--- src/rtl/id_ex_stage.sv ---
// ID/EX pipeline register with MEM/WB forwarding, ALU operand muxing and load-use bubble insertion.
// Optional bubble counter enabled by defining IDEX_BUBBLE_CNT_EN.
module id_ex_stage #(
  parameter int DW = 32,
  parameter int RW = 5
) (
  input  logic          clk,
  input  logic          rst_n,
  input  logic          stall,
  input  logic          flush,
  input  logic          id_valid,
  input  logic [DW-1:0] id_rs_data,
  input  logic [DW-1:0] id_rt_data,
  input  logic [DW-1:0] id_imm,
  input  logic [4:0]    id_shamt,
  input  logic [RW-1:0] id_rs_addr,
  input  logic [RW-1:0] id_rt_addr,
  input  logic [RW-1:0] id_rd_addr,
  input  logic [3:0]    id_alu_ctrl,
  input  logic          id_alu_src,
  input  logic          id_shift_imm,
  input  logic          id_reg_write,
  input  logic          id_mem_read,
  input  logic          id_mem_write,
  input  logic          id_mem_to_reg,
  input  logic          mem_reg_write,
  input  logic [RW-1:0] mem_rd_addr,
  input  logic [DW-1:0] mem_fwd_data,
  input  logic          wb_reg_write,
  input  logic [RW-1:0] wb_rd_addr,
  input  logic [DW-1:0] wb_data,
  output logic [DW-1:0] alu_a,
  output logic [DW-1:0] alu_b,
  output logic [3:0]    alu_ctrl,
  output logic [DW-1:0] ex_store_data,
  output logic          ex_valid,
  output logic          ex_reg_write,
  output logic          ex_mem_read,
  output logic          ex_mem_write,
  output logic          ex_mem_to_reg,
  output logic [RW-1:0] ex_rd_addr,
  output logic          load_use_stall,
  output logic [15:0]   bubble_cnt
);

  typedef struct packed {
    logic          valid;
    logic          reg_write;
    logic          mem_read;
    logic          mem_write;
    logic          mem_to_reg;
    logic          alu_src;
    logic          shift_imm;
    logic [3:0]    alu_ctrl;
    logic [RW-1:0] rd;
    logic [RW-1:0] rs;
    logic [RW-1:0] rt;
    logic [4:0]    shamt;
    logic [DW-1:0] rs_data;
    logic [DW-1:0] rt_data;
    logic [DW-1:0] imm;
  } ex_t;

  ex_t ex, id_pkt;
  logic [DW-1:0] fwd_rs, fwd_rt;

  // An empty ID slot still moves through, but must never write or touch memory.
  always_comb begin
    id_pkt            = '0;
    id_pkt.valid      = id_valid;
    id_pkt.reg_write  = id_valid & id_reg_write;
    id_pkt.mem_read   = id_valid & id_mem_read;
    id_pkt.mem_write  = id_valid & id_mem_write;
    id_pkt.mem_to_reg = id_valid & id_mem_to_reg;
    id_pkt.alu_src    = id_alu_src;
    id_pkt.shift_imm  = id_shift_imm;
    id_pkt.alu_ctrl   = id_alu_ctrl;
    id_pkt.rd         = id_rd_addr;
    id_pkt.rs         = id_rs_addr;
    id_pkt.rt         = id_rt_addr;
    id_pkt.shamt      = id_shamt;
    id_pkt.rs_data    = id_rs_data;
    id_pkt.rt_data    = id_rt_data;
    id_pkt.imm        = id_imm;
  end

  always_comb begin
    fwd_rs = ex.rs_data;
    if (ex.rs != '0) begin
      if (mem_reg_write && mem_rd_addr == ex.rs)     fwd_rs = mem_fwd_data;
      else if (wb_reg_write && wb_rd_addr == ex.rs)  fwd_rs = wb_data;
    end
    fwd_rt = ex.rt_data;
    if (ex.rt != '0) begin
      if (mem_reg_write && mem_rd_addr == ex.rt)     fwd_rt = mem_fwd_data;
      else if (wb_reg_write && wb_rd_addr == ex.rt)  fwd_rt = wb_data;
    end
  end

  assign alu_a         = ex.shift_imm ? {{(DW-5){1'b0}}, ex.shamt} : fwd_rs;
  assign alu_b         = ex.alu_src ? ex.imm : fwd_rt;
  assign ex_store_data = fwd_rt;
  assign alu_ctrl      = ex.alu_ctrl;
  assign ex_valid      = ex.valid;
  assign ex_reg_write  = ex.reg_write;
  assign ex_mem_read   = ex.mem_read;
  assign ex_mem_write  = ex.mem_write;
  assign ex_mem_to_reg = ex.mem_to_reg;
  assign ex_rd_addr    = ex.rd;

  // rt is compared even for immediate-operand ops; a rare false stall is cheaper than decoding use.
  assign load_use_stall = ex.valid & ex.mem_read & (ex.rd != '0) & id_valid &
                          ((ex.rd == id_rs_addr) | (ex.rd == id_rt_addr));

  // During a hold the stored operands absorb any MEM/WB result so it survives the stall.
  always_ff @(posedge clk or negedge rst_n) begin
    if (!rst_n)               ex <= '0;
    else if (flush)           ex <= '0;
    else if (stall) begin
      ex.rs_data <= fwd_rs;
      ex.rt_data <= fwd_rt;
    end
    else if (load_use_stall)  ex <= '0;
    else                      ex <= id_pkt;
  end

`ifdef IDEX_BUBBLE_CNT_EN
  logic        bubble;
  logic [15:0] cnt;
  assign bubble = flush | (~stall & load_use_stall);
  always_ff @(posedge clk or negedge rst_n) begin
    if (!rst_n)                        cnt <= '0;
    else if (bubble && cnt != 16'hFFFF) cnt <= cnt + 16'd1;
  end
  assign bubble_cnt = cnt;
`else
  assign bubble_cnt = '0;
`endif

endmodule

--- config.mk ---
export PLATFORM = asap7
export DESIGN_NAME = id_ex_stage
export DESIGN_NICKNAME = d
export VERILOG_FILES = /design/src/rtl/id_ex_stage.sv
export SDC_FILE = /design/constraint.sdc
export NUM_CORES = 1
export LEC_CHECK = 0
export ABC_AREA = 1
export BUFFER_PORTS_ARGS = -buffer_cell BUFx2_ASAP7_75t_R
export CAP_MARGIN = 25
export CORE_AREA = 1 1 22.9 23.1
export CORNER = BC
export CTS_CLUSTER_SIZE = 40
export DETAILED_ROUTE_END_ITERATION = 16
export DIE_AREA = 0 0 23.9 24.1
export PLACE_DENSITY = 0.59
export SLEW_MARGIN = 10
export SYNTH_ARGS = -nofsm -noshare
export SYNTH_HDL_FRONTEND = slang
export SYNTH_SLANG_ARGS = --single-unit
--- constraint.sdc ---
# times in ps, capacitances in fF
create_clock -name clk -period 550 [get_ports clk]
set_input_delay 55 -clock clk [delete_from_list [all_inputs] [get_ports clk]]
set_output_delay 55 -clock clk [all_outputs]
set_load 2 [all_outputs]
--- asap7_excerpts/config.mk ---
# From asap7/config.mk (excerpt)
# The design's config.mk overrides what is set with ?=.
export DONT_USE_CELLS          = *x1p*_ASAP7* *xp*_ASAP7*
export DONT_USE_CELLS          += SDF* ICG*
export IO_PLACER_H             ?= M4
export IO_PLACER_V             ?= M5
export PLACE_DENSITY ?= 0.60
export MIN_ROUTING_LAYER       ?= M2
export MIN_CLK_ROUTING_LAYER   ?= M4
export MAX_ROUTING_LAYER       ?= M7
--- asap7_excerpts/tech.lef ---
# From asap7/lef/asap7_tech_1x_201209.lef (excerpt)
LAYER M2
  TYPE ROUTING ;
  DIRECTION HORIZONTAL ;
  WIDTH 0.018 ;
  PITCH 0.045 0.036 ;
END M2
LAYER M3
  TYPE ROUTING ;
  DIRECTION VERTICAL ;
  PITCH 0.036 ;
  WIDTH 0.018 ;
END M3
LAYER M4
  TYPE ROUTING ;
  DIRECTION HORIZONTAL ;
  PITCH 0.048 ;
  WIDTH 0.024 ;
END M4
LAYER M5
  TYPE ROUTING ;
  DIRECTION VERTICAL ;
  PITCH 0.048 ;
  WIDTH 0.024 ;
END M5
LAYER M6
  TYPE ROUTING ;
  DIRECTION HORIZONTAL ;
  PITCH 0.064 ;
  WIDTH 0.032 ;
END M6
LAYER M7
  TYPE ROUTING ;
  DIRECTION VERTICAL ;
  PITCH 0.064 ;
  WIDTH 0.032 ;
  TYPE ROUTING ;
  DIRECTION VERTICAL ;
END M7
# From asap7/lef/asap7sc7p5t_28_R_1x_220121a.lef (excerpt)
SITE asap7sc7p5t
  CLASS CORE ;
  SIZE 0.054 BY 0.270 ;
END asap7sc7p5t
--- asap7_excerpts/setRC.tcl ---
# From asap7/setRC.tcl (excerpt)
# Resistance in kohm and capacitance in fF, per um of wire. Final timing uses extracted values instead.
set_layer_rc -layer M2 -resistance 4.62311E-02 -capacitance 1.84542E-01
set_layer_rc -layer M3 -resistance 3.63251E-02 -capacitance 1.53955E-01
set_layer_rc -layer M4 -resistance 2.03083E-02 -capacitance 1.89434E-01
set_layer_rc -layer M5 -resistance 1.93005E-02 -capacitance 1.71593E-01
set_layer_rc -layer M6 -resistance 1.18619E-02 -capacitance 1.76146E-01
set_layer_rc -layer M7 -resistance 1.25311E-02 -capacitance 1.47030E-01
set_wire_rc -signal -resistance 3.23151E-02 -capacitance 1.73323E-01
set_wire_rc -clock -resistance 5.13971E-02 -capacitance 1.44549E-01
--- asap7_excerpts/cells.lib ---
/* An excerpt, not the whole library; the values are those that the flow read. It holds, for a
   selection of cell families, the type with the most instances after synthesis (run 1). Some cells
   of the worst setup path after layout (run 1) are included. Delay tables are given for some arcs
   of that path, cut to the rows and columns near its slews and loads. Of an arc's conditions, only
   those that set its delay on the path are kept. The other tables are samples, cut to their first
   index points. All files have the units and conditions of the first. Everything else is left out.
   */
/* asap7/lib/NLDM/asap7sc7p5t_AO_RVT_FF_nldm_211120.lib.gz */
library (asap7sc7p5t_AO_RVT_FF_nldm_211120) {
  delay_model : table_lookup;
  capacitive_load_unit (1,ff);
  leakage_power_unit : "1pW";
  time_unit : "1ps";
  voltage_unit : "1V";
  input_threshold_pct_fall : 50;
  input_threshold_pct_rise : 50;
  nom_temperature : 0;
  nom_voltage : 0.77;
  output_threshold_pct_fall : 50;
  output_threshold_pct_rise : 50;
  slew_lower_threshold_pct_fall : 10;
  slew_lower_threshold_pct_rise : 10;
  slew_upper_threshold_pct_fall : 90;
  slew_upper_threshold_pct_rise : 90;
  operating_conditions (PVT_0P77V_0C) {
    process : 1;
    temperature : 0;
    voltage : 0.77;
  }
  cell (AOI21x1_ASAP7_75t_R) {
    area : 0.11664;
    leakage_power () {
      value : 80.7926;
    }
    pin (Y) {
      direction : output;
      function : "(!A1 * !B) + (!A2 * !B)";
    }
    pin (A1) {
      direction : input;
      capacitance : 1.23979;
    }
    pin (A2) {
      direction : input;
      capacitance : 1.08977;
    }
    pin (B) {
      direction : input;
      capacitance : 1.24162;
    }
  }
}
/* asap7/lib/NLDM/asap7sc7p5t_INVBUF_RVT_FF_nldm_220122.lib.gz */
library (asap7sc7p5t_INVBUF_RVT_FF_nldm_211120) {
  lu_table_template (delay_template_7x7_x1) {
    variable_1 : input_net_transition;
    variable_2 : total_output_net_capacitance;
  }
  cell (BUFx2_ASAP7_75t_R) {
    area : 0.0729;
    pin (Y) {
      direction : output;
      function : "A";
      timing () {
        related_pin : "A";
        timing_sense : positive_unate;
        timing_type : combinational;
        cell_fall (delay_template_7x7_x1) {
          index_1 ("10, 20, 40, 80");
          index_2 ("1.44, 2.88, 5.76");
          values ( \
            "15.033, 17.2451, 21.0313", \
            "18.1586, 20.3794, 24.1683", \
            "22.9131, 25.2633, 29.1814", \
            "29.5341, 32.0679, 36.0939" \
          );
        }
      }
    }
    pin (A) {
      direction : input;
      capacitance : 0.577042;
    }
  }
  cell (INVx1_ASAP7_75t_R) {
    area : 0.04374;
    leakage_power () {
      value : 32.6162;
    }
    pin (Y) {
      direction : output;
      function : "!A";
    }
    pin (A) {
      direction : input;
      capacitance : 0.683716;
    }
  }
}
/* asap7/lib/NLDM/asap7sc7p5t_OA_RVT_FF_nldm_211120.lib.gz */
library (asap7sc7p5t_OA_RVT_FF_nldm_211120) {
  cell (OAI21x1_ASAP7_75t_R) {
    area : 0.11664;
    leakage_power () {
      value : 91.5746;
    }
    pin (Y) {
      direction : output;
      function : "(!A1 * !A2) + (!B)";
    }
    pin (A1) {
      direction : input;
      capacitance : 1.23921;
    }
    pin (A2) {
      direction : input;
      capacitance : 1.07892;
    }
    pin (B) {
      direction : input;
      capacitance : 1.37889;
    }
  }
}
/* asap7/lib/NLDM/asap7sc7p5t_SIMPLE_RVT_FF_nldm_211120.lib.gz */
library (asap7sc7p5t_SIMPLE_RVT_FF_nldm_250407) {
  lu_table_template (delay_template_7x7) {
    variable_1 : input_net_transition;
    variable_2 : total_output_net_capacitance;
  }
  power_lut_template (power_template_7x7) {
    variable_1 : input_transition_time;
    variable_2 : total_output_net_capacitance;
  }
  cell (NAND2x1_ASAP7_75t_R) {
    area : 0.08748;
    cell_leakage_power : 73.0228;
    leakage_power () {
      value : 73.0228;
    }
    pin (Y) {
      direction : output;
      function : "(!A) + (!B)";
      timing () {
        related_pin : "B";
        timing_sense : negative_unate;
        timing_type : combinational;
        cell_fall (delay_template_7x7) {
          index_1 ("40, 80");
          index_2 ("0.72, 1.44");
          values ( \
            "9.01385, 12.2779", \
            "10.4924, 14.7092" \
          );
        }
      }
      internal_power () {
        related_pin : "B";
        rise_power (power_template_7x7) {
          index_1 ("5, 10, 20");
          index_2 ("0.72, 1.44, 2.88");
          values ( \
            "0.258992, 0.283162, 0.305277", \
            "0.236216, 0.257186, 0.281577", \
            "0.228164, 0.240709, 0.257539" \
          );
        }
      }
    }
    pin (A) {
      direction : input;
      capacitance : 1.07898;
    }
    pin (B) {
      direction : input;
      capacitance : 1.08055;
    }
  }
  cell (XOR2x2_ASAP7_75t_R) {
    area : 0.16038;
    pin (Y) {
      direction : output;
      function : "(A * !B) + (!A * B)";
      timing () {
        related_pin : "A";
        timing_sense : positive_unate;
        timing_type : combinational;
        when : "!B";
        cell_fall (delay_template_7x7) {
          index_1 ("20, 40");
          index_2 ("1.44, 2.88");
          values ( \
            "23.4707, 26.0325", \
            "28.8609, 31.5017" \
          );
        }
      }
    }
    pin (A) {
      direction : input;
      capacitance : 0.995826;
    }
    pin (B) {
      direction : input;
      capacitance : 1.08174;
    }
  }
}
/* asap7/lib/NLDM/asap7sc7p5t_SEQ_RVT_FF_nldm_220123.lib */
library (asap7sc7p5t_SEQ_RVT_FF_nldm_220123) {
  lu_table_template (delay_template_7x7) {
    variable_1 : input_net_transition;
    variable_2 : total_output_net_capacitance;
  }
  power_lut_template (passive_power_template_7x1) {
    variable_1 : input_transition_time;
  }
  cell (DFFASRHQNx1_ASAP7_75t_R) {
    area : 0.37908;
    leakage_power () {
      value : 190.671;
    }
    pin (QN) {
      direction : output;
      function : "IQN";
      timing () {
        related_pin : "CLK";
        timing_sense : non_unate;
        timing_type : rising_edge;
        cell_fall (delay_template_7x7) {
          index_1 ("5, 10");
          index_2 ("2.88, 5.76");
          values ( \
            "46.7566, 56.3899", \
            "48.2945, 57.9249" \
          );
        }
      }
    }
    pin (CLK) {
      direction : input;
      capacitance : 0.503152;
      internal_power () {
        when : "(!D * !RESETN * !SETN * !QN)";
        rise_power (passive_power_template_7x1) {
          index_1 ("5, 10");
          values ( \
            "0.3345, 0.32966" \
          );
        }
      }
    }
    pin (D) {
      direction : input;
      capacitance : 0.623429;
    }
    pin (RESETN) {
      direction : input;
      capacitance : 0.802909;
    }
    pin (SETN) {
      direction : input;
      capacitance : 1.16446;
    }
    ff (IQN,IQNN) {
      clear : "!SETN";
      clocked_on : "CLK";
      next_state : "!D";
      preset : "!RESETN";
    }
  }
}
* After elaboration in Yosys (flattened, before gate mapping)
Index checks and enable logic that the tools add are counted.
Cells by class: mux-type cells 13, reductions and logical operators 7, bitwise logic cells 9, equality and inequality tests 7
Operators by type and width (number):
- two-way mux 32 bit | 9
- two-way mux 127 bit | 2
- two-way mux 64 bit | 1
- two-way mux 31 bit | 1
- == test 5 bit | 6
- nonzero test 5 bit | 3
- bitwise AND 1 bit | 8
- logical AND 1 bit | 4
- inequality test 2 x 1 -> 1 bit (second input constant) | 1
- bitwise OR 1 bit | 1
Word-level totals: word-level logic and storage cells 51, output and inout port bits 127, input bits 207, register bits 127

* Longest topological paths before layout
Gate-level depths: netlist (run 1).
word-level depth 7, depth in mapped cells 9

* Worst setup path before layout (run 1)
No wires, ideal clock.
path kind register -> output, start point register ex[103] in the netlist's numbering, end point output ex_store_data[0], path buffers 1, setup slack 297.0 ps, stages on the path, launching flop included 9, arrival time 198.0 ps, path through DFFASRHQNx1 -> XOR2x2 -> NAND3x1 -> NOR2x1 -> OAI21x1 -> BUFx3 -> NAND2x1 -> NAND2x1 -> INVx1
Between the ends: cells in the longest elaborated chain, start to end 5, elaborated cells on any way between the ends 8, those cells by class eq/ne (2); mux (3); reduce/logical (3)
Ends and longest elaborated chain:
- from (decl) | line 64 | ex_t ex, id_pkt;
- from (signal assigned) | line 124 | else ex <= id_pkt;
- == test 5 bit | line 96 | else if (wb_reg_write && wb_rd_addr == ex.rt) fwd_rt = wb_data;
- logical AND 1 bit | line 96
- two-way mux 32 bit | line 96
- two-way mux 32 bit | line 95 | if (mem_reg_write && mem_rd_addr == ex.rt) fwd_rt = mem_fwd_data;
- two-way mux 32 bit (*) | line 94 | if (ex.rt != '0) begin
- to (decl) | line 35 | output logic [DW-1:0] ex_store_data,
Mark *: on every way between the ends. The rest lies on a longest branch, timed or not.

* Final worst setup path (run 1)
start point register ex[108] in the netlist's numbering, end point output alu_a[16]
Between the ends: cells in the longest elaborated chain, start to end 6, elaborated cells on any way between the ends 9, those cells by class eq/ne (2); mux (4); reduce/logical (3)
Ends and longest elaborated chain:
- == test 5 bit | line 91 | else if (wb_reg_write && wb_rd_addr == ex.rs) fwd_rs = wb_data;
- logical AND 1 bit | line 91
- two-way mux 32 bit | line 91
- two-way mux 32 bit | line 90 | if (mem_reg_write && mem_rd_addr == ex.rs) fwd_rs = mem_fwd_data;
- two-way mux 32 bit (*) | line 89 | if (ex.rs != '0) begin
- two-way mux 32 bit (*) | line 100 | assign alu_a = ex.shift_imm ? {{(DW-5){1'b0}}, ex.shamt} : fwd_rs;
- to (decl) | line 32 | output logic [DW-1:0] alu_a,
Marked as above.

* Use of the excerpt's cells after synthesis (run 1)
Cells by type:
- NAND2x1 | number 213, area 18.633 um^2
- INVx1 | number 152, area 6.648 um^2
- OAI21x1 | number 136, area 15.863 um^2
- DFFASRHQNx1 | number 127, area 48.143 um^2
- AOI21x1 | number 102, area 11.897 um^2
- BUFx2 | number 79, area 5.759 um^2
- XOR2x2 | number 25, area 4.010 um^2
- other types (12) | number 244, area 30.516 um^2
- all cells | number 1078, area 141.470 um^2

* Cell delays on the worst setup path of the routed design (run 1)
Loads are pin plus wire capacitance. Wire resistance can move a delay away from a plain table lookup.
Start of the path: path kind register -> output, launch clock arrival 59.4 ps
Arcs:
- DFFASRHQNx1 | pins CLK -> QN, edges rise -> fall, input wire delay 0.0 ps, input slew 9.3 ps, load capacitance 4.72 fF, cell delay 54.0 ps, arrival at the output 113.4 ps
- XOR2x2 | pins A -> Y, edges fall -> fall, input wire delay 0.3 ps, input slew 37.9 ps, load capacitance 2.53 fF, cell delay 30.2 ps, arrival at the output 143.9 ps
- NAND3x1 | pins C -> Y, edges fall -> rise, input wire delay 0.2 ps, input slew 12.0 ps, load capacitance 1.21 fF, cell delay 14.6 ps, arrival at the output 158.7 ps
- NOR2x1 | pins B -> Y, edges rise -> fall, input wire delay 0.1 ps, input slew 17.5 ps, load capacitance 0.78 fF, cell delay 8.6 ps, arrival at the output 167.4 ps
- BUFx3 | pins A -> Y, edges fall -> fall, input wire delay 0.1 ps, input slew 10.8 ps, load capacitance 42.87 fF, cell delay 30.4 ps, arrival at the output 197.8 ps
- OAI21x1 | pins A1 -> Y, edges fall -> rise, input wire delay 8.3 ps, input slew 89.9 ps, load capacitance 10.03 fF, cell delay 56.3 ps, arrival at the output 262.4 ps
- BUFx6f | pins A -> Y, edges rise -> rise, input wire delay 0.7 ps, input slew 80.4 ps, load capacitance 32.57 fF, cell delay 29.2 ps, arrival at the output 292.3 ps
- NAND2x1 | pins B -> Y, edges rise -> fall, input wire delay 21.1 ps, input slew 74.4 ps, load capacitance 1.35 fF, cell delay 13.8 ps, arrival at the output 327.1 ps
- NAND2x1 | pins B -> Y, edges fall -> rise, input wire delay 0.2 ps, input slew 20.3 ps, load capacitance 2.69 fF, cell delay 16.6 ps, arrival at the output 343.9 ps
- NOR2x1 | pins B -> Y, edges rise -> fall, input wire delay 0.3 ps, input slew 22.1 ps, load capacitance 0.62 fF, cell delay 8.7 ps, arrival at the output 352.8 ps
- BUFx2 | pins A -> Y, edges fall -> fall, input wire delay 0.0 ps, input slew 25.7 ps, load capacitance 2.34 fF, cell delay 20.8 ps, arrival at the output 373.7 ps
At the end point: arrival time 373.9 ps, required time 495.0 ps, setup slack 121.1 ps

==> impl_metrics.json, run 1 <==
{
  "fin_hold_ws_ps": 5.152,
  "numPortBuffers": 317,
  "coreArea_um2": 478.3,
  "post-cts-setup-buffers": 0,
  "synth.distinct_cells": 19,
  "fmax_mhz": 2331,
  "root_buffer": "BUFx8",
  "die_width_um": 23.90,
  "rows": 81,
  "antenna_cells": 0,
  "routedWlPerCell_um": 2.445,
  "layout_common_cells": "343 x BUFx2, 212 x NAND2x1, 151 x INVx1, 136 x OAI21x1",
  "layout_min_cycle_time_ps": 428.9,
  "drive_above_1_share_pct": 29.07,
  "placed_area_um2": 170.5,
  "cts_sinks": 127,
  "io-pin-count": 334,
  "grt_pass1_vias": 10310,
  "fin_setup_tns_ps": 0,
  "area.growth.synth_to_final_pct": 27.35,
  "hold_viol": 0,
  "nFillCells": 2441,
  "grt_max_degree": 67,
  "required_ps": 495,
  "finalSetupViolations": 0,
  "fin_area_um2": 180.2,
  "cts.clk_slew.worst_paths_ps": 10,
  "start_util_pct": 29.58,
  "crit_type": "flip-flop to primary output",
  "synth_area_leaders": "DFFASRHQNx1 34%, NAND2x1 13%, OAI21x1 11%",
  "max_cap_viol_count": 0,
  "relSlewSlack_pct": 31.74,
  "die_h_um": 24.10,
  "largest_register_ffs": 113,
  "avgSynthCellArea_um2": 0.1312,
  "grt_setup_unrepaired": "false",
  "tightest_slew_ps": 218.4,
  "endpoint_kind": "primary output",
  "syn_inst": 1078,
  "clk_latency_ps": 62,
  "power_density_mw_per_mm2": 6347,
  "skew_ps": 6.320,
  "grt_pass1_wl_um": 6140,
  "ys_ff_latch": 127,
  "drt_iter0_drc": 163,
  "drc_errors": 0,
  "mostFrequentLayoutCell": "BUFx2",
  "slew_viol_final": 0,
  "synth.yosys.seq_area_share_pct": 34.03,
  "synth_area_um2": 141.5,
  "drt_wl_total_um": 4105,
  "crit_arrival_ps": 374,
  "die_area_um2": 576.0,
  "hold_class": "input pin to flip-flop",
  "p_leak_nw": 90.39,
  "numCtsBuffers": 17,
  "status": "complete, no violations",
  "largest_register": "ex",
  "cp_max_fo": 33,
  "drtPass1Iterations": 4,
  "synth_area_leader_cell": "DFFASRHQNx1",
  "avgViaCountPerCell": 6.559,
  "yosys_warnings": 1,
  "cts_buffer_depth": 2,
  "htree_levels": 4,
  "vias": 11010,
  "place_congestion": 0.5530,
  "timing.final.crit_share_pct": 77.99,
  "antenna_left": 0,
  "peakVddDrop_v": 0.002560,
  "synth_top_area_share_pct": 34.03,
  "fin_nets": 1711,
  "gr-total-overflow": 0,
  "cts_tree": "done",
  "place_hpwl_um": 3223,
  "grt_usage_pct": 8.697,
  "worstSetupStartpointType": "flip-flop"
}
## repair_timing
action | in CTS | in global routing
hold buffers | 25 | 1
gates resized for setup | 0 | 0
endpoints found under the hold margin | 25 | 12
setup endpoints to repair | 0 | 0
## final timing paths
kind | startpoint | endpoint | slack (ps) | depth (start not counted)
setup / recovery | ex[108]$_DFFE_PN0P_ | alu_a[16] | 121 | 10
hold / removal | id_imm[11] | ex[11]$_DFFE_PN0P_ | 5 | 3
setup reg to reg | ex[109]$_DFFE_PN0P_ | ex[90]$_DFF_PN0_ | 244 | 9
hold reg to reg | ex[97]$_DFFE_PN0P_ | ex[97]$_DFFE_PN0P_ | 39 | 1
max in group asynchronous | rst_n | ex[87]$_DFF_PN0_ | 446 | 3
min in group asynchronous | rst_n | ex_mem_write$_DFFE_PN0P_ | 7 | 2
## worst max-delay path, stage by stage (launching register included)
cell         delay (ps)
DFFASRHQNx1          54
XOR2x2               30
NAND3x1              15
NOR2x1                9
BUFx3                30
OAI21x1              56
BUFx6f               29
NAND2x1              14
NAND2x1              17
NOR2x1                9
BUFx2                21
## synthesized netlist by cell type
cell type,number
BUFx4f,6
XNOR2x2,5
NOR2x1,71
NAND3x1,70
OAI21x1,136
BUFx3,16
AND4x1,1
INVx1,152
NOR3x1,3
AND3x1,3
TIEHIx1,1
OAI22x1,58
AND2x2,9
BUFx2,79
AOI21x1,102
XOR2x2,25
NAND2x1,213
DFFASRHQNx1,127
TIELOx1,1
## cell families (layout without fill, tap and decap cells)
| group | Yosys count | in the layout | synth area share (%) |
|---|---|---|---|
| simple gates | 370 | 370 | 26.65 |
| flops | 127 | 127 | 34.03 |
| xor+xnor | 30 | 30 | 3.401 |
| buf+inv | 253 | 551 | 10.25 |
| other cells | 2 | 143 | 0.06184 |
| compound gates | 296 | 296 | 25.60 |
## through the flow
step	instances	utilization, %	power [mW]	setup WS (ps)
6_report	1679	37.67	1.144	121.1
5_1_grt	1679	37.67	1.182	107.0
4_1_cts	1677	37.59	1.153	117.2
3_5_place_dp	1620	35.64	0.6036	174.9
3_3_place_gp	1619	35.58	0.6020	181.1
2_1_floorplan	1219	-	0.4951	297.0
## routing by layer
metal | GRT usage [%] | routed length [um] | share of wire [%]
M2 | 21.45 | 1738 | 42
M3 | 14.56 | 1694 | 41
M4 | 2.972 | 345 | 8.4
M5 | 4.465 | 327 | 8.0
M6 | 0 | 0 | 0
M7 | 0 | 0 | 0
## report_power, final
group | switching [mW] | internal (mW) | total, mW
combinational | 0.194 | 0.137 | 0.331
clock | 0.176 | 0.363 | 0.540
sequential | 0.0171 | 0.256 | 0.273
## area by class of cell
class	count	area [um2]	area share [%]
Sequential cell	127	48.14	26.72
Clock inverter	6	0.5103	0.2832
Clock buffer	26	6.955	3.860
Multi-Input combinational cell	696	78.85	43.76
Inverter	152	6.678	3.706
Tie cell	143	6.255	3.472
Timing Repair Buffer	367	28.05	15.57
Tap cell	162	4.724	2.622
Power figures use the tool's default switching activity.
==> run 2: changes to the inputs <==
==> config.mk (replaced) <==
export PLATFORM = asap7
export DESIGN_NAME = id_ex_stage
export DESIGN_NICKNAME = d
export VERILOG_FILES = /design/src/rtl/id_ex_stage.sv
export SDC_FILE = /design/constraint.sdc
export NUM_CORES = 1
export LEC_CHECK = 0
export ABC_AREA = 0
export BUFFER_PORTS_ARGS = -buffer_cell BUFx2_ASAP7_75t_R
export CAP_MARGIN = 25
export CORE_AREA = 1 1 21.7 21.9
export CORNER = BC
export CTS_CLUSTER_SIZE = 40
export DETAILED_ROUTE_END_ITERATION = 16
export DIE_AREA = 0 0 22.7 22.9
export PLACE_DENSITY = 0.6
export SLEW_MARGIN = 10
export SYNTH_ARGS = -nofsm -noshare
export SYNTH_HDL_FRONTEND = slang
export SYNTH_SLANG_ARGS = --single-unit
==> constraint.sdc (replaced) <==
# times in ps, capacitances in fF
create_clock -name clk -period 410 [get_ports clk]
set_input_delay 41 -clock clk [delete_from_list [all_inputs] [get_ports clk]]
set_output_delay 41 -clock clk [all_outputs]
set_load 2 [all_outputs]
==> run 2 against run 1 <==
Clock-buffer cell count is the same. Core utilization grew 3.3 points. Clock power shrank 1%. Combinational power grew 22%. Final cell count grew 1.1%. Sequential power grew 30%. Sequential cell count is the same. Global-route usage grew 1.4 points. Sequential share of layout area grew 0.65 points. Non-clock buffer count grew 205. Routed wire length grew 9.7%. Total power grew 13%. Critical endpoint is now alu_a[10]. Largest power group unchanged.
==> impl_metrics.json, run 2 <==
{
  "status": "complete, no violations",
  "tightest_slew_ps": 214.6,
  "fin_area_um2": 175.9,
  "worstSetupStartpointType": "flip-flop",
  "fin_nets": 1738,
  "grt_max_degree": 81,
  "largest_register_ffs": 113,
  "die_h_um": 22.90,
  "synthFlopType": "DFFASRHQNx1",
  "cts_hold_buf": 191,
  "numCtsBuffers": 17,
  "antenna_cells": 0,
  "peakVddDrop_v": 0.002476,
  "avgSynthCellArea_um2": 0.1379,
  "synth_area_leaders": "DFFASRHQNx1 38%, AO32x1 8.8%, AND3x1 6.7%",
  "placed_area_um2": 153.5,
  "grt_use_m2_pct": 20.83,
  "io-pin-count": 334,
  "antenna_left": 0,
  "drt_wl_total_um": 4502,
  "fmax_mhz": 2567,
  "cts_tree": "done",
  "vias": 12340,
  "grt_usage_pct": 10.10,
  "fin_setup_tns_ps": 0,
  "finalSetupViolations": 0,
  "start_util_pct": 29.43,
  "grt_pass1_wl_um": 6437,
  "coreArea_um2": 428.9,
  "place_hpwl_um": 3248,
  "drive_above_1_share_pct": 51.30,
  "nFillCells": 2115,
  "root_buffer": "BUFx4",
  "yosys_warnings": 1,
  "relSlewSlack_pct": 32.94,
  "multi_input_area_um2": 63.57,
  "max_cap_viol_count": 0,
  "hold_class": "input pin to flip-flop",
  "cp_max_fo": 32,
  "grt_pass1_vias": 11260,
  "dp_cells": 1431,
  "synth.yosys.seq_area_share_pct": 38.14,
  "synth.distinct_cells": 33,
  "die_area_um2": 519.8,
  "use_m4_pct": 4.639,
  "p_leak_nw": 90.74,
  "ys_ff_latch": 127,
  "cts.clk_slew.worst_paths_ps": 12,
  "htree_levels": 4,
  "rows": 77,
  "area.growth.synth_to_final_pct": 39.33,
  "syn_inst": 915,
  "synth_top_area_share_pct": 38.14,
  "gr-usage-m3_pct": 20.75,
  "power_density_mw_per_mm2": 7344,
  "gr-total-overflow": 0,
  "gr-max-usage-layer": "M2",
  "place_congestion": 0.5687,
  "crit_type": "flip-flop to primary output",
  "yosysMostFrequentCell": "INVx1",
  "endpoint_kind": "primary output",
  "timing.final.crit_share_pct": 95.03,
  "layout_min_cycle_time_ps": 389.6,
  "avgViaCountPerCell": 7.265,
  "netlist_top_cells_count": "131 x INVx1, 127 x DFFASRHQNx1, 108 x BUFx2",
  "layoutNonFillerInstCount": 1698,
  "drtPass1Iterations": 4,
  "mostFrequentLayoutCell": "BUFx2",
  "cts_buffer_depth": 2,
  "dpl_worst_slack_ps": 96.12,
  "synth_area_leader_cell": "DFFASRHQNx1",
  "hold_viol": 0,
  "routedWlPerCell_um": 2.651,
  "final_util_pct": 41.01,
  "synth_area_um2": 126.2,
  "seqCellArea_um2": 48.14,
  "post-cts-setup-buffers": 0,
  "skew_ps": 9.057,
  "required_ps": 369,
  "drt_iter0_drc": 306,
  "die_width_um": 22.70,
  "synthArstFlopShare_pct": 100.0,
  "cts_sinks": 127,
  "ctsResizeCount": 0,
  "layout_common_cells": "555 x BUFx2, 130 x INVx1, 127 x DFFASRHQNx1, 127 x TIEHIx1, 97 x AND3x1",
  "clk_latency_ps": 68,
  "drc_errors": 0,
  "fin_ws_ps": 20.38,
  "grt_setup_unrepaired": "false",
  "crit_arrival_ps": 349,
  "largest_register": "ex",
  "slew_viol_final": 0,
  "numPortBuffers": 317
}
-- run 2: cell types whose count changed after synthesis, sizes merged, moves of 42 or more --
| cell | change |
|---|---|
| OAI21 | -135 |
| AO32 | +95 |
| NOR2 | -71 |
| NAND2 | -175 |
| AND3 | +94 |
| NAND3 | -70 |
| AOI21 | -101 |
| AO21 | +64 |
| OA21 | +42 |
| AO22 | +59 |
| OAI22 | -58 |
-- run 2: power breakdown --
part	leakage, nW	internal (mW)	switching (mW)
combinational	72.4	0.201	0.203
sequential	13.5	0.340	0.0152
clock	4.78	0.325	0.207
-- run 2: per-stage QoR --
stage	hold slack [ps]	power (mW)
6_report	4.712	1.292
5_1_grt	0.1714	1.336
4_1_cts	0.1056	1.288
3_5_place_dp	46.61	0.7137
3_3_place_gp	46.42	0.7110
2_1_floorplan	24.10	0.5942
-- run 2: critical path: stages, from the launching register on --
cell,delay (ps)
DFFASRHQNx1,53
XOR2x2,29
AND4x1,27
BUFx3,29
NAND2x1,13
BUFx3,29
AO31x2,24
AO22x1,20
AND2x2,15
BUFx2,15
-- run 2: per-layer routing --
| layer | up-vias | routed length (um) | share of wire [%] |
|---|---|---|---|
| M7 | - | 1 | 0.022 |
| M1 | 4442 | - | - |
| M2 | 6721 | 1514 | 34 |
| M6 | 2 | 0 | 0 |
| M3 | 968 | 2225 | 49 |
| M4 | 201 | 565 | 13 |
| M5 | 2 | 194 | 4.3 |
-- run 2: cells by family after synthesis --
family | after synthesis | share of synthesized area [%]
buffers and inverters | 247 | 11.42
flip-flops | 127 | 38.14
AND/OR/NAND/NOR | 182 | 13.10
other | 2 | 0.06931
AO/OA/AOI/OAI | 333 | 34.22
XOR/XNOR | 24 | 3.050
-- run 2: final timing paths --
path	startpoint	endpoint	slack, ps	cells after the start
max reg2reg	ex[107]$_DFFE_PN0P_	ex[86]$_DFF_PN0_	85	7
max in group asynchronous	rst_n	ex[52]$_DFF_PN0_	349	4
min in group asynchronous	rst_n	alu_ctrl[0]$_DFFE_PN0P_	12	4
min	wb_data[0]	ex[64]$_DFF_PN0_	5	3
max	ex[107]$_DFFE_PN0P_	alu_a[10]	20	9
min reg2reg	ex[63]$_DFF_PN0_	ex[63]$_DFF_PN0_	48	2
-- run 2: final cells by class --
cell class / count / share of cell area [%]
Timing Repair Buffer: 572 / 24.12
Sequential cell: 127 / 27.38
Inverter: 131 / 3.266
Multi-Input combinational cell: 539 / 36.15
Tie cell: 143 / 3.557
Clock buffer: 26 / 2.678
Clock inverter: 6 / 0.3067
Tap cell: 154 / 2.553
==> run 3: changes to the inputs <==
--- a/config.mk
+++ b/config.mk
@@ -13,7 +13,6 @@
 export CTS_CLUSTER_SIZE = 40
 export DETAILED_ROUTE_END_ITERATION = 16
 export DIE_AREA = 0 0 22.7 22.9
-export PLACE_DENSITY = 0.6
 export SLEW_MARGIN = 10
 export SYNTH_ARGS = -nofsm -noshare
 export SYNTH_HDL_FRONTEND = slang
==> constraint.sdc (replaced) <==
# times in ps, capacitances in fF
create_clock -name clk -period 370 [get_ports clk]
set_input_delay 37 -clock clk [delete_from_list [all_inputs] [get_ports clk]]
set_output_delay 37 -clock clk [all_outputs]
set_load 2 [all_outputs]
==> run 3 against run 2 <==
Hold slack gained 0.42 ps. Final cell count grew 2.2%. Design area grew 1.6%. Routed wire length grew 0.69%. Die area is the same. Clock-buffer cell count shrank 6. Worst setup slack lost 18 ps. Register-to-register slack lost 7 ps. Combinational power grew 13%.
==> impl_metrics.json, run 3 (same netlist as run 2, synthesis figures left out) <==
{
  "antenna_left": 0,
  "cts.clk_slew.worst_paths_ps": 14,
  "rr_worst_depth": 7,
  "finalSetupViolations": 0,
  "required_ps": 333,
  "layout_common_cells": "582 x BUFx2, 130 x INVx1, 127 x DFFASRHQNx1, 127 x TIEHIx1, 97 x AND3x1",
  "drtPass1Iterations": 4,
  "cp_max_fo": 32,
  "grt_max_degree": 65,
  "peakVddDrop_v": 0.002807,
  "grt_usage_pct": 10.26,
  "min_from": "id_imm[2]",
  "place_congestion": 0.5703,
  "cts_sinks": 127,
  "coreArea_um2": 428.9,
  "grt_setup_unrepaired": "true",
  "area.growth.synth_to_final_pct": 41.61,
  "hold_class": "input pin to flip-flop",
  "drt_wl_total_um": 4533,
  "placed_area_um2": 154.2,
  "root_buffer": "BUFx4",
  "max_cap_viol_count": 0,
  "numCtsBuffers": 17,
  "drt_iter0_drc": 508,
  "endpoint_kind": "primary output",
  "fmax_mhz": 2721,
  "largest_register_ffs": 113,
  "status": "complete, no violations",
  "r2r-start": "ex[104]$_DFFE_PN0P_",
  "grt_pass1_wl_um": 6569,
  "io-pin-count": 334,
  "die_h_um": 22.90,
  "mostFrequentLayoutCell": "BUFx2",
  "hold_depth": 4,
  "nFillCells": 2115,
  "crit_type": "flip-flop to primary output",
  "crit_arrival_ps": 331,
  "use_m4_pct": 4.707,
  "hold_end": "ex[2]$_DFFE_PN0P_",
  "avgViaCountPerCell": 7.278,
  "drc_errors": 0,
  "antenna_cells": 0,
  "tightest_slew_ps": 137.1,
  "place_hpwl_um": 3223,
  "cts_tree": "done",
  "htree_levels": 4,
  "layout_min_cycle_time_ps": 367.5,
  "die_width_um": 22.70,
  "largest_register": "ex",
  "relSlewSlack_pct": 57.17,
  "drive_above_1_share_pct": 52.40,
  "gr-max-usage-layer": "M2",
  "grt_pass1_vias": 11420,
  "rows": 77,
  "fin_nets": 1776,
  "skew_ps": 7.076,
  "grt_use_m2_pct": 21.88,
  "routedWlPerCell_um": 2.611,
  "gr-total-overflow": 0,
  "slew_viol_final": 0,
  "timing.final.crit_share_pct": 99.32,
  "start_util_pct": 29.43,
  "numPortBuffers": 317,
  "r2r_setup_slack_ps": 78,
  "fin_area_um2": 178.7,
  "gr-usage-m3_pct": 20.98,
  "vias": 12630,
  "fin_hold_ws_ps": 5.134,
  "hold_viol": 0,
  "clk_latency_ps": 67,
  "p_leak_nw": 92.81,
  "die_area_um2": 519.8,
  "worstSetupStartpointType": "flip-flop",
  "r2r-end": "ex[37]$_DFF_PN0_",
  "power_density_mw_per_mm2": 7875,
  "cts_buffer_depth": 2
}
run 3: cell types whose count changed in the layout (fill, tap and decap cells not counted):
cell,change
INVx3,+4
BUFx12,-1
BUFx6f,+4
BUFx2,+27
OAI21x1,+1
BUFx5,+1
BUFx3,+1
INVx4,+2
BUFx4f,+1
BUFx8,-2
run 3: routing by layer:
metal / part of all wire (%) / vias up / wire length, um
M6: 0 / 0 / 0
M4: 14 / 205 / 637
M2: 33 / 6787 / 1508
M1: - / 4520 / -
M7: 0 / - / 0
M3: 49 / 1122 / 2230
M5: 3.5 / 0 / 158
run 3: final cells by class:
class	instances	area, um2	area share (%)
repair buffers	609	45.50	25.46
clock buffers	20	3.907	2.186
multi-input cells	540	63.69	35.63
flip-flops and latches	127	48.14	26.94
inverters	131	5.745	3.214
clock inverters	12	1.006	0.5629
well taps	154	4.491	2.512
tie cells	143	6.255	3.499
run 3: worst max path at each step:
| stage | start | endpoint | cells past startpoint |
|---|---|---|---|
| after floorplan | ex[101]$_DFFE_PN0P_ | alu_b[22] | 7 |
| after CTS | ex[107]$_DFFE_PN0P_ | alu_a[20] | 9 |
| after detailed placement | mem_rd_addr[2] | ex[87]$_DFF_PN0_ | 7 |
| after global placement | mem_rd_addr[2] | ex[67]$_DFF_PN0_ | 7 |
| final | ex[108]$_DFFE_PN0P_ | alu_a[12] | 8 |
| after global routing | ex[107]$_DFFE_PN0P_ | alu_a[13] | 9 |
run 3: per-stage QoR:
stage / std cells / power [mW] / TNS, ps / utilization, % / setup WS, ps
finish: 1736 / 1.407 / 0 / 41.68 / 2.499
global placement: 1435 / 0.7901 / 0 / 35.87 / 71.58
global route: 1736 / 1.456 / -5.811 / 41.68 / -1.282
floorplan: 1056 / 0.6584 / 0 / - / 112.8
detailed placement: 1436 / 0.7927 / 0 / 35.95 / 66.77
CTS: 1703 / 1.408 / 0 / 41.10 / 8.864
run 3: timing repair:
action | CTS | global route
pin swaps | 1 | 0
setup buffers | 0 | 2
gates resized for setup | 0 | 3
endpoints found under the hold margin | 151 | 31
gates cloned | 1 | 0
hold buffers | 234 | 31
endpoints found under the setup margin | 3 | 27
run 3: worst max-delay path, stage by stage (launching register included):
cell         delay (ps)
DFFASRHQNx1          49
XOR2x2               28
AND5x1               27
OA211x2              29
BUFx6f               23
AO31x2               28
AO22x1               17
AND2x2               15
BUFx2                15
run 3: where the power goes:
part,internal (mW),switching (mW),total [mW]
clock,0.316,0.242,0.557
combinational,0.228,0.229,0.457
sequential,0.376,0.0165,0.393
total,0.920,0.487,1.41
